[src/rtl/conv1x1_sched.sv]
// rtl/conv1x1_sched.sv - pointwise convolution sequencer on one shared MAC, Q4.4 requantised output
// Define CONV1X1_SCHED_RELU_EN to clamp negative results to zero before writing.
module conv1x1_sched #(
  parameter int width = 8,
  parameter int frac  = 4,
  parameter int rows  = 3,
  parameter int cols  = 3,
  parameter int cin   = 4,
  parameter int cout  = 2
) (
  input  logic                                CLK,
  input  logic                                RST,
  input  logic                                start,
  output logic                                busy,
  output logic                                done,
  output logic                                in_rd_en,
  output logic [$clog2(cin*rows*cols)-1:0]    in_addr,
  input  logic [width-1:0]                    in_data,
  output logic                                w_rd_en,
  output logic [$clog2(cin*cout)-1:0]         w_addr,
  input  logic [width-1:0]                    w_data,
  output logic                                out_we,
  output logic [$clog2(cout*rows*cols)-1:0]   out_addr,
  output logic [width-1:0]                    out_data
);

  localparam int NPIX  = rows * cols;
  localparam int IA_W  = $clog2(cin * NPIX);
  localparam int WA_W  = $clog2(cin * cout);
  localparam int OA_W  = $clog2(cout * NPIX);
  localparam int IC_W  = (cin > 1) ? $clog2(cin) : 1;
  localparam int PIX_W = (NPIX > 1) ? $clog2(NPIX) : 1;
  localparam int OC_W  = (cout > 1) ? $clog2(cout) : 1;
  localparam int ACC_W = 2 * width + $clog2(cin) + 1;

  localparam logic signed [ACC_W-1:0] SAT_MAX = {{(ACC_W-width+1){1'b0}}, {(width-1){1'b1}}};
  localparam logic signed [ACC_W-1:0] SAT_MIN = {{(ACC_W-width+1){1'b1}}, {(width-1){1'b0}}};

  typedef enum logic [2:0] {
    S_IDLE,
    S_FETCH,
    S_LAST,
    S_WRITE,
    S_DONE
  } state_t;

  state_t r_state;
  state_t w_next;

  logic [IC_W-1:0]         r_ic;
  logic [PIX_W-1:0]        r_pix;
  logic [OC_W-1:0]         r_oc;
  logic signed [ACC_W-1:0] r_acc;
  logic [IA_W-1:0]         r_in_addr;
  logic [WA_W-1:0]         r_w_addr;
  logic [OA_W-1:0]         r_out_addr;
  logic [width-1:0]        r_out_data;

  logic [IA_W-1:0]           w_in_lin;
  logic [WA_W-1:0]           w_w_lin;
  logic [OA_W-1:0]           w_out_lin;
  logic                      w_last_ic;
  logic                      w_last_pix;
  logic                      w_last_oc;
  logic signed [width-1:0]   w_in_s;
  logic signed [width-1:0]   w_wt_s;
  logic signed [2*width-1:0] w_prod;
  logic signed [ACC_W-1:0]   w_prod_ext;
  logic signed [ACC_W-1:0]   w_shift;
  logic [width-1:0]          w_sat;
  logic [width-1:0]          w_result;

  assign w_in_lin  = IA_W'(r_ic) * IA_W'(NPIX) + IA_W'(r_pix);
  assign w_w_lin   = WA_W'(r_oc) * WA_W'(cin) + WA_W'(r_ic);
  assign w_out_lin = OA_W'(r_oc) * OA_W'(NPIX) + OA_W'(r_pix);

  assign w_last_ic  = (r_ic == IC_W'(cin - 1));
  assign w_last_pix = (r_pix == PIX_W'(NPIX - 1));
  assign w_last_oc  = (r_oc == OC_W'(cout - 1));

  // RAM data lands one cycle after the strobe, so the MAC always consumes last cycle's read.
  assign w_in_s     = in_data;
  assign w_wt_s     = w_data;
  assign w_prod     = w_in_s * w_wt_s;
  assign w_prod_ext = {{(ACC_W-2*width){w_prod[2*width-1]}}, w_prod};

  assign w_shift = r_acc >>> frac;

  always_comb begin
    if (w_shift > SAT_MAX) begin
      w_sat = {1'b0, {(width-1){1'b1}}};
    end else if (w_shift < SAT_MIN) begin
      w_sat = {1'b1, {(width-1){1'b0}}};
    end else begin
      w_sat = w_shift[width-1:0];
    end
  end

`ifdef CONV1X1_SCHED_RELU_EN
  assign w_result = w_sat[width-1] ? '0 : w_sat;
`else
  assign w_result = w_sat;
`endif

  always_ff @(posedge CLK) begin
    if (RST) begin
      r_state <= S_IDLE;
    end else begin
      r_state <= w_next;
    end
  end

  // Addresses and write data fall back to held registers so they stay stable between strobes.
  always_comb begin
    w_next   = r_state;
    busy     = 1'b1;
    done     = 1'b0;
    in_rd_en = 1'b0;
    w_rd_en  = 1'b0;
    out_we   = 1'b0;
    in_addr  = r_in_addr;
    w_addr   = r_w_addr;
    out_addr = r_out_addr;
    out_data = r_out_data;
    case (r_state)
      S_IDLE: begin
        busy = 1'b0;
        if (start) begin
          w_next = S_FETCH;
        end
      end
      S_FETCH: begin
        in_rd_en = 1'b1;
        w_rd_en  = 1'b1;
        in_addr  = w_in_lin;
        w_addr   = w_w_lin;
        if (w_last_ic) begin
          w_next = S_LAST;
        end
      end
      S_LAST: begin
        w_next = S_WRITE;
      end
      S_WRITE: begin
        out_we   = 1'b1;
        out_addr = w_out_lin;
        out_data = w_result;
        w_next   = (w_last_pix && w_last_oc) ? S_DONE : S_FETCH;
      end
      S_DONE: begin
        done   = 1'b1;
        w_next = S_IDLE;
      end
      default: begin
        busy   = 1'b0;
        w_next = S_IDLE;
      end
    endcase
  end

  always_ff @(posedge CLK) begin
    if (RST) begin
      r_ic       <= '0;
      r_pix      <= '0;
      r_oc       <= '0;
      r_acc      <= '0;
      r_in_addr  <= '0;
      r_w_addr   <= '0;
      r_out_addr <= '0;
      r_out_data <= '0;
    end else begin
      case (r_state)
        S_IDLE: begin
          if (start) begin
            r_ic  <= '0;
            r_pix <= '0;
            r_oc  <= '0;
            r_acc <= '0;
          end
        end
        S_FETCH: begin
          r_in_addr <= w_in_lin;
          r_w_addr  <= w_w_lin;
          // The product arriving at ic=0 belongs to nothing; the previous output took its last one in LAST.
          if (r_ic == '0) begin
            r_acc <= '0;
          end else begin
            r_acc <= r_acc + w_prod_ext;
          end
          r_ic <= w_last_ic ? '0 : r_ic + IC_W'(1);
        end
        S_LAST: begin
          r_acc <= r_acc + w_prod_ext;
        end
        S_WRITE: begin
          r_out_addr <= w_out_lin;
          r_out_data <= w_result;
          if (w_last_pix) begin
            r_pix <= '0;
            r_oc  <= w_last_oc ? '0 : r_oc + OC_W'(1);
          end else begin
            r_pix <= r_pix + PIX_W'(1);
          end
        end
        default: begin
        end
      endcase
    end
  end

endmodule
[config.mk]
export PLATFORM = ihp-sg13g2
export DESIGN_NAME = conv1x1_sched
export DESIGN_NICKNAME = d
export VERILOG_FILES = /design/src/rtl/conv1x1_sched.sv
export SDC_FILE = /design/constraint.sdc
export NUM_CORES = 1
export LEC_CHECK = 0
export ABC_AREA = 1
export BUFFER_PORTS_ARGS = -buffer_cell sg13g2_buf_2
export CORE_UTILIZATION = 58
export CTS_BUF_LIST = sg13g2_buf_4
export DETAILED_ROUTE_END_ITERATION = 7
export GPL_TIMING_DRIVEN = 0
export PLACE_DENSITY_LB_ADDON = 0.08
export SETUP_SLACK_MARGIN = 0.1
export SYNTH_ARGS = -nofsm -noshare
export SYNTH_HDL_FRONTEND = slang
export SYNTH_SLANG_ARGS = --single-unit
[constraint.sdc]
create_clock -name CLK -period 2.94 [get_ports CLK]
set_input_delay 0.294 -clock CLK [delete_from_list [all_inputs] [get_ports CLK]]
set_output_delay 0.294 -clock CLK [all_outputs]
set_load 0.05 [all_outputs]
==> summary.md, run 1 <==
| Metric | Value |
|---|---|
| Critical Path Max Stage Delay | `0.17 ns` |
| Max-fanout violation count | `0` |
| Final WS setup | `-0.558 ns` |
| Synth Instances | `991` |
| Synth top area share | `21.8%` |
| CP max-delay cell | `xor2_1` |
| Worst-Margin Slew | `0.365 ns` |
| TritonCTS clock tree | `done` |
| Die H | `roughly 180 um` |
| Metal3 wire length | `10900 um` |
| Congestion Overflow GR | `0` |
| Share of layout cells above drive strength 1 | `14.7%` |
| Yosys cell types | `32` |
| DP HPWL | `17300 um` |
| Status | `complete, but fails checks` |
| CP most frequent cell | `buf_2` |
| Post-Place Cells | `1099` |
| Sequential share of the synthesized area | `21.8%` |
| Initial DRT Pass Iterations | `5` |
| Setup Skew | `about 0.014 ns` |
| First-pass GRT wire length | `roughly 44000 um` |
| Synth-to-layout area growth | `31.9%` |
| Total number of vias | `about 7800` |
| ANT nets after route | `0` |
| Largest net degree at the start of global routing | `9` |
| DRT Wirelength | `roughly 29000 um` |
| Maximum vdd drop | `9160 uV` |
| Antenna Cells | `0` |
| RSZ-0062 raised after global routing | `yes` |
| Mapped cell area | `11500 sq um` |
| Htree depth | `3` |
| Nature of the critical path startpoint | `primary input` |
| Yosys top cell by area | `dfrbpq_1` |
| Nets | `around 1400` |
| TritonCTS Buffers | `9` |
| Critical Path RT | `3.05 ns` |
| IO Port Bufs | `29` |
| Max-Cap Viols | `0` |
| Vias in the first global route | `roughly 7000` |
| Clock Path Buffers | `2` |
| Mean Syn Cell Area | `11.6 sq um` |
| Worst slew margin | `85.4%` |
| Non-Filler Instances | `1395` |
| Crit path kind | `in -> reg` |
| Clock sinks | `between 50 and 60` |
| HP Class | `reg -> reg` |
| Crit path arrival time | `around 3.6 ns` |
| # rows | `36` |
| Failing checks | `negative setup slack` |
| Filler cells | `841` |
| Initial antenna violation count | `0` |
| Crit path launch | `in_data[4]` |
| Final Hold Vio Count | `0` |
| Metal2 wire length | `14600 um` |
| Die area | `~30000 sq um` |
| F_max | `0.286 GHz` |
| Most numerous cell in the Yosys netlist | `nand2_1` |
| Setup TNS | `-4.40 ns` |
| # setup viols final | `12` |
| Vias per cell | `5.57` |
| Final GP Congestion | `approximately 0.48` |
| Synth area leaders | `dfrbpq_1, xnor2_1, nand2_1` |
| Worst R2R Start | `r_acc[5]$_SDFFE_PP0P_` |
| Final clock period utilization by the worst path | `119%` |
| P_leak | `349 nW` |
| Max Slew Vio Count | `0` |
| Metal4 WL | `3540 um` |
| Synth cell count leaders | `nand2_1, inv_1, xnor2_1` |
| Tap Count | `0` |
| Synth warnings | `1` |
| Boundary Pins | `46` |
| Crit path time final | `3.50 ns` |
| Pwr dens | `346 nW/um^2` |
| Crit. End Element | `register` |
| Die Width | `176 um` |
| Design Power | `5.24 mW` |
| Initial core utilization | `between 60% and 70%` |
| Yosys reg bits | `51` |
| Final Util | `79.4%` |
| Crit-path max FO | `4` |
| Clock Tree Root | `buf_4` |
| Worst hold slack | `around 0.3 ns` |
| Worst hold path startpoint | `r_acc[0]$_SDFFE_PP0P_` |
| Drt wl/cell | `20.9 um` |
| Gr usage total | `12.2%` |
| Clock slew at reported path FFs | `0.06 ns` |
| DRC violations left | `0` |
| Worst-Skew Late Latency | `0.24 ns` |
| Drt initial violations | `583` |
| Std-Cell Core Area | `19100 sq um` |
| Top_reg_cell synth | `dfrbpq_1` |
[registers in the layout, summed over array words and instances (netlist names)]
register / count
r_pix: 4
r_w_addr: 3
r_oc: 1
r_out_data: 8
r_out_addr: 5
r_ic: 2
r_state: 3
r_acc: 19
r_in_addr: 6
[where the power goes]
part | total, mW | internal [mW] | switching (mW)
Sequential | 1.12 | 1.06 | 0.0618
Clock | 0.280 | 0.118 | 0.161
Combinational | 3.84 | 1.77 | 2.08
[per-stage QoR]
step                      instance area (sq um)  setup slack [ns]
final                                     15200            -0.558
after floorplan                           11800             0.170
after detailed placement                  12300            -0.492
after global routing                      15200            -0.692
after CTS                                 14600            0.0553
after global placement                    12100            -0.147
[cell usage in the layout, fill, tap and decap left out]
cell type	instances
nor2b_1	16
buf_16	9
and3_1	1
a21oi_2	11
nand3b_1	4
inv_2	6
xnor2_1	96
nor4_1	1
nor2_1	70
a21oi_1	72
nor3_1	9
buf_2	73
nand2_2	62
o21ai_1	35
nand2b_2	1
buf_4	14
nor2_2	6
nand3_1	63
and2_2	2
buf_1	274
inv_4	1
inv_1	112
tiehi	51
xor2_1	65
a22oi_1	17
and2_1	27
or2_1	2
dfrbpq_1	51
nand2_1	172
a21o_1	24
nand4_1	2
nand2b_1	26
buf_8	20
[critical path: cells and delay by family]
family                 cells  cell delay [ns]
AND/OR/NAND/NOR           10             0.76
buffers and inverters     26             2.03
XOR/XNOR                   2             0.31
AO/OA/AOI/OAI              2             0.21
[metal layers]
layer / vias up / track usage, % / share of wire, %
Metal1: 3904 / - / -
Metal2: 3385 / 32.0 / 50
Metal3: 461 / 16.6 / 38
Metal4: 14 / 2.49 / 12
Metal5: - / 0 / 0.069
[final timing paths]
path | endpoint | slack (ns) | cells past startpoint
max | r_acc[5]$_SDFFE_PP0P_ | -0.56 | 40
max reg2reg | r_acc[5]$_SDFFE_PP0P_ | -0.48 | 36
min reg2reg | r_acc[0]$_SDFFE_PP0P_ | 0.30 | 2
min | r_acc[0]$_SDFFE_PP0P_ | 0.30 | 2
[logic make-up after synthesis]
| logic type | share of synthesized area, % |
|---|---|
| other cells | 0.0632 |
| xor+xnor | 20.4 |
| compound gates | 13.7 |
| flops | 21.8 |
| buf+inv | 10.5 |
| simple gates | 33.6 |
[cell type report]
cell class,count,area (sq um),area share (%)
Buffer,41,651,4.30
Inverter,114,637,4.20
Timing Repair Buffer,340,2950,19.5
Clock buffer,9,131,0.862
Clock inverter,5,27.2,0.180
Multi-Input combinational cell,784,7880,52.0
Sequential cell,51,2500,16.5
Tie cell,51,370,2.44
[what timing repair did]
action	in CTS	in global routing
pin swaps	61	48
endpoints found under the setup margin	6	12
resized for setup	52	65
hold buffers	0	0
setup buffers	241	41
Power figures use the tool's default switching activity.
==> run 2, diff against run 1 <==
RECOVER_POWER = 100   (was not set)
==> summary.md, run 2 (same netlist as run 1, synthesis figures left out) <==
| Metric | Value |
|---|---|
| Status | `complete, but fails checks` |
| Failing checks | `negative setup slack` |
| Drt initial violations | `587 (+0.69%)` |
| Final Hold Vio Count | `0 (unchanged)` |
| Metal4 WL | `3590 um (+1.2%)` |
| Biggest register | `r_acc` |
| Worst reg-to-reg path cell count | `36 (unchanged)` |
| Largest net degree at the start of global routing | `9 (unchanged)` |
| WHS Path Cells | `2 (unchanged)` |
| RSZ-0062 raised after global routing | `yes` |
| Initial DRT Pass Iterations | `5 (unchanged)` |
| Htree depth | `3 (unchanged)` |
| Antenna Cells | `0 (unchanged)` |
| Synth-to-layout area growth | `31.8% (about the same)` |
| Maximum vdd drop | `9240 uV (+0.80%)` |
| Max Slew Vio Count | `0 (unchanged)` |
| P_leak | `349 nW (about the same)` |
| Design Power | `5.24 mW (about the same)` |
| Boundary Pins | `46 (unchanged)` |
| Critical Path RT | `3.05 ns (about the same)` |
| Drt wl/cell | `20.8 um (-0.16%)` |
| Final clock period utilization by the worst path | `119% (-0.45 points)` |
| Initial antenna violation count | `0 (unchanged)` |
| Crit path time final | `3.48 ns (-0.0132 ns)` |
| F_max | `0.287 GHz (+0.38%)` |
| IO Port Bufs | `29 (unchanged)` |
| DRT Wirelength | `29000 um (-0.16%)` |
| Final GP Congestion | `0.482 (unchanged)` |
| Std-Cell Core Area | `19100 sq um (unchanged)` |
| Pwr dens | `346 nW/um^2 (about the same)` |
| Crit-path max FO | `4 (unchanged)` |
| TritonCTS Buffers | `9 (unchanged)` |
| Die area | `30900 sq um (unchanged)` |
| Worst hold slack | `0.299 ns (+0.000268 ns)` |
| Final WS setup | `-0.545 ns (+0.0132 ns)` |
| HP Class | `reg -> reg` |
| Vias in the first global route | `7190 (unchanged)` |
| Congestion Overflow GR | `0 (unchanged)` |
| Tap Count | `0 (unchanged)` |
| ANT nets after route | `0 (unchanged)` |
| Clock Path Buffers | `2 (unchanged)` |
| Crit. End Element | `register` |
| Nets | `1411 (unchanged)` |
| Crit path arrival time | `3.60 ns (about the same)` |
| Vias per cell | `5.56 (about the same)` |
| Max-Cap Viols | `0 (unchanged)` |
| Nature of the critical path startpoint | `primary input` |
| # setup viols final | `12 (unchanged)` |
| Critical Path Max Stage Delay | `0.17 ns (about the same)` |
| Metal3 wire length | `10900 um (-0.31%)` |
| CP most frequent cell | `buf_2` |
| Commonest non-fill, non-tap cells in the layout | `buf_1, nand2_1, inv_1` |
| Setup Skew | `0.0138 ns (-0.0000707 ns)` |
| CP max-delay cell | `xor2_1` |
| Die H | `176 um (unchanged)` |
| Clock sinks | `51 (unchanged)` |
| Worst-Skew Late Latency | `0.24 ns (about the same)` |
| Total number of vias | `7763 (-0.013%)` |
| Number of flip-flops in the largest register | `19 (unchanged)` |
| TritonCTS clock tree | `done` |
| First-pass GRT wire length | `44500 um (unchanged)` |
| Worst-Margin Slew | `0.365 ns (-0.000436 ns)` |
| Metal2 wire length | `14500 um (-0.53%)` |
| Worst slew margin | `85.4% (about the same)` |
| Gr usage total | `12.2% (unchanged)` |
| Worst slack, placed | `-0.492 ns (unchanged)` |
| Share of layout cells above drive strength 1 | `14.3% (-0.43 points)` |
| Crit path kind | `in -> reg` |
| Die Width | `176 um (unchanged)` |
| DP HPWL | `17300 um (unchanged)` |
| Largest registers | `r_acc: 19 flops, r_out_data: 8 flops, r_in_addr: 6 flops` |
| # rows | `36 (unchanged)` |
| Max-fanout violation count | `0 (unchanged)` |
| Initial core utilization | `60.2% (unchanged)` |
| Clock slew at reported path FFs | `0.06 ns (about the same)` |
| Clock Tree Root | `buf_4` |
| DRC violations left | `0 (unchanged)` |
| Most common cell after layout, fill and taps aside | `buf_1` |
| Filler cells | `845 (+0.48%)` |
-- run 2: changes by cell type in the layout (fill, tap and decap cells not counted) --
cell,before,now
buf_2,73,67
buf_1,274,280
-- run 2: critical path: cells and delay by family --
kind	cells	cell delay, ns
AO/OA/AOI/OAI	2	0.21
XOR/XNOR	2	0.31
buffers and inverters	26	2.00
AND/OR/NAND/NOR	10	0.76
-- run 2: layer usage --
layer / vias to the layer above / part of all wire, % / global-route usage [%]
Metal5: - / 0.14 / 0
Metal4: 6 / 12 / 2.49
Metal3: 464 / 38 / 16.6
Metal2: 3391 / 50 / 32.0
Metal1: 3902 / - / -
-- run 2: repair_timing --
action                                  4_1_cts  5_1_grt
endpoints found under the setup margin        6       12
setup buffers                               241       41
pin swaps                                    61       48
hold buffers                                  0        0
resized for setup                            52       65
-- run 2: where the power goes --
part           internal (mW)  switching, mW
sequential              1.06         0.0615
combinational           1.76           2.08
clock                  0.118          0.160
total                   2.94           2.30
-- run 2: worst paths after layout --
check | start | to | slack, ns
max | in_data[4] | r_acc[5]$_SDFFE_PP0P_ | -0.54
min | r_acc[0]$_SDFFE_PP0P_ | r_acc[0]$_SDFFE_PP0P_ | 0.30
max reg2reg | r_acc[5]$_SDFFE_PP0P_ | r_acc[5]$_SDFFE_PP0P_ | -0.46
min reg2reg | r_acc[0]$_SDFFE_PP0P_ | r_acc[0]$_SDFFE_PP0P_ | 0.30
-- run 2: final cells by class --
class | count | area (sq um) | share of cell area (%)
multi-input combinational | 784 | 7880 | 52.1
buffer | 41 | 650 | 4.29
tie | 51 | 370 | 2.44
inverter | 114 | 637 | 4.21
timing repair buffer | 340 | 2940 | 19.4
clock inverter | 5 | 27.2 | 0.180
sequential | 51 | 2500 | 16.5
clock buffer | 9 | 131 | 0.863
-- run 2: metrics by stage --
stage	instance area, sq um	TNS, ns	util (%)	instances
6_report	15100	-4.41	79.4	1395
2_1_floorplan	11800	0	-	1041
5_1_grt	15100	-6.54	79.4	1395
3_3_place_gp	12100	-0.332	63.5	1070
3_5_place_dp	12300	-2.25	64.6	1099
4_1_cts	14600	0	76.5	1354
==> run 3, diff against run 2 <==
CORE_ASPECT_RATIO = 0.9   (was not set)
==> summary.md, run 3 (same netlist as run 1, synthesis figures left out) <==
| Metric | Value |
|---|---|
| Max Slew Vio Count | `0 (unchanged)` |
| Placed cell area | `12300 sq um (about the same)` |
| Nature of the critical path startpoint | `primary input` |
| Reg-to-reg endpoint | `r_acc[11]$_SDFFE_PP0P_` |
| Worst path buffer plus inverter count | `22 (-15%)` |
| Metal3 wire length | `10400 um (-4.8%)` |
| Worst-Skew Late Latency | `0.23 ns (about the same)` |
| # setup viols final | `10 (-2)` |
| Metal4 WL | `2300 um (-36%)` |
| Crit-path leading delay family | `buffers and inverters` |
| First-pass GRT wire length | `42200 um (-5.1%)` |
| Failing checks | `negative setup slack` |
| Boundary Pins | `46 (unchanged)` |
| CP most frequent cell | `buf_1` |
| Std-Cell Core Area | `19000 sq um (-0.38%)` |
| Nets | `1344 (-4.7%)` |
| Initial core utilization | `60.4% (+0.23 points)` |
| Worst reg-to-reg path cell count | `34 (-5.6%)` |
| TritonCTS clock tree | `done` |
| Setup TNS | `-2.61 ns (+1.80 ns)` |
| Non-Filler Instances | `1328 (-4.8%)` |
| Crit path kind | `in -> reg` |
| Largest registers | `r_acc: 19 flops, r_out_data: 8 flops, r_in_addr: 6 flops` |
| # rows | `34 (-5.6%)` |
| WHS Path Cells | `2 (unchanged)` |
| HP Class | `reg -> reg` |
| Post-Place Cells | `1098 (-0.091%)` |
| Clock sinks | `51 (unchanged)` |
| Clock Tree Root | `buf_4` |
| Synth-to-layout area growth | `26.7%` |
| Maximum vdd drop | `9070 uV (-1.8%)` |
| Status | `complete, but fails checks` |
| Total number of vias | `7399 (-4.7%)` |
| Final WS setup | `-0.425 ns (+0.120 ns)` |
| Tap Count | `0 (unchanged)` |
| Worst-Margin Slew | `0.373 ns (+0.00762 ns)` |
| Worst path depth | `38 (-5.0%)` |
| Crit. End Element | `register` |
| Drt initial violations | `488 (-17%)` |
| Worst slew margin | `85.1% (-0.30 points)` |
| Pwr dens | `352 nW/um^2 (+1.7%)` |
| Reg-to-reg slack, setup | `-0.26 ns (+0.20 ns)` |
| F_max | `0.297 GHz (+3.6%)` |
| Final clock period utilization by the worst path | `114% (-4.1 points)` |
| ANT nets after route | `0 (unchanged)` |
| Design Power | `5.12 mW (-2.2%)` |
| Final Hold Vio Count | `0 (unchanged)` |
| RSZ-0062 raised after global routing | `yes` |
| WHS Endpoint | `r_acc[0]$_SDFFE_PP0P_` |
| Final GP Congestion | `0.492 (+2.1%)` |
| Crit-path max FO | `8 (+4)` |
| Vias in the first global route | `6949 (-3.4%)` |
| Number of flip-flops in the largest register | `19 (unchanged)` |
| Critical Path RT | `3.04 ns (about the same)` |
| CTS Hold Buffers Added | `0 (unchanged)` |
| Critical Path Max Stage Delay | `0.19 ns (+0.02 ns)` |
| DRC violations left | `0 (unchanged)` |
| Metal2 wire length | `14400 um (-0.84%)` |
| Antenna Cells | `0 (unchanged)` |
| Crit path launch | `w_data[0]` |
| Setup Skew | `0.00523 ns (-0.00861 ns)` |
| DRT Wirelength | `27100 um (-6.7%)` |
| CP max-delay cell | `xor2_1` |
| Crit path time final | `3.36 ns (-0.120 ns)` |
| Design Area, Final | `14600 sq um (-3.9%)` |
| Initial antenna violation count | `0 (unchanged)` |
| Die Width | `183 um (+4.3%)` |
| Max-fanout violation count | `0 (unchanged)` |
| IO Port Bufs | `29 (unchanged)` |
| Largest net degree at the start of global routing | `9 (unchanged)` |
| Biggest register | `r_acc` |
| Worst hold path startpoint | `r_acc[0]$_SDFFE_PP0P_` |
| Die area | `30900 sq um (about the same)` |
| TritonCTS Buffers | `9 (unchanged)` |
| Vias per cell | `5.57 (+0.12%)` |
| Congestion Overflow GR | `0 (unchanged)` |
| Htree depth | `3 (unchanged)` |
| Clock Path Buffers | `2 (unchanged)` |
| Die H | `168 um (-4.1%)` |
| Worst R2R Start | `r_acc[5]$_SDFFE_PP0P_` |
| Drt wl/cell | `20.4 um (-2.0%)` |
| Clock slew at reported path FFs | `0.05 ns (about the same)` |
| Gr usage total | `11.4% (-0.86 points)` |
| Most common cell after layout, fill and taps aside | `buf_1` |
| P_leak | `364 nW (+4.5%)` |
| Commonest non-fill, non-tap cells in the layout | `buf_1, nand2_1, inv_1` |
| Max-Cap Viols | `0 (unchanged)` |
| Share of layout cells above drive strength 1 | `12.2% (-2.1 points)` |
| Initial DRT Pass Iterations | `5 (unchanged)` |
| Crit path arrival time | `3.46 ns (-0.14 ns)` |
| DP HPWL | `17600 um (+1.9%)` |
run 3: cell types whose count changed in the layout (fill, tap and decap cells not counted), sizes merged:
| cell | previous run | this run |
|---|---|---|
| buf | 390 | 323 |
run 3: worst max-delay path by stage:
stage	endpoint	slack, ns
2_1_floorplan	r_acc[17]$_SDFFE_PP0P_	0.17
3_3_place_gp	r_acc[18]$_SDFFE_PP0P_	-0.10
3_5_place_dp	r_acc[18]$_SDFFE_PP0P_	-0.47
4_1_cts	r_acc[18]$_SDFFE_PP0P_	0.10
5_1_grt	r_acc[11]$_SDFFE_PP0P_	-0.62
6_report	r_acc[11]$_SDFFE_PP0P_	-0.42
run 3: worst reg2reg max path, delay by kind of cell, from the launching register on:
family | cells | stage delay (ns)
AO/OA/AOI/OAI | 4 | 0.43
XOR/XNOR | 2 | 0.32
buffers and inverters | 12 | 0.91
flip-flops | 1 | 0.22
AND/OR/NAND/NOR | 16 | 1.17
run 3: report_power, final:
group          internal [mW]  switching (mW)
sequential              1.06          0.0600
combinational           1.72            2.01
clock                  0.118           0.153
run 3: layout make-up:
class	instances	area (sq um)
Sequential cell	51	2500
Clock buffer	9	131
Buffer	41	650
Multi-Input combinational cell	784	7880
Tie cell	51	370
Inverter	114	639
Timing Repair Buffer	273	2360
Fill cell	918	4450
Clock inverter	5	27.2
run 3: through the flow:
stage               setup WS [ns]  hold slack (ns)  utilization [%]
detailed placement         -0.468            0.291             64.8
global placement           -0.100            0.284             63.7
floorplan                   0.170            0.270                -
global route               -0.623            0.328             76.6
finish                     -0.425            0.307             76.6
CTS                         0.101            0.304             74.5
run 3: what timing repair did:
item                                    CTS  global route
gates resized for setup                  58            47
endpoints found under the hold margin     0             0
cloned                                    0             0
endpoints found under the setup margin    5            12
pin swaps                                64            42
setup buffers                           187            29
run 3: per-layer routing:
layer	vias to the layer above	track usage, %	part of all wire [%]
Metal4	2	0.872	8.5
Metal2	3218	29.7	53
Metal1	3779	-	-
Metal3	400	16.4	38
Metal5	-	0	0.15
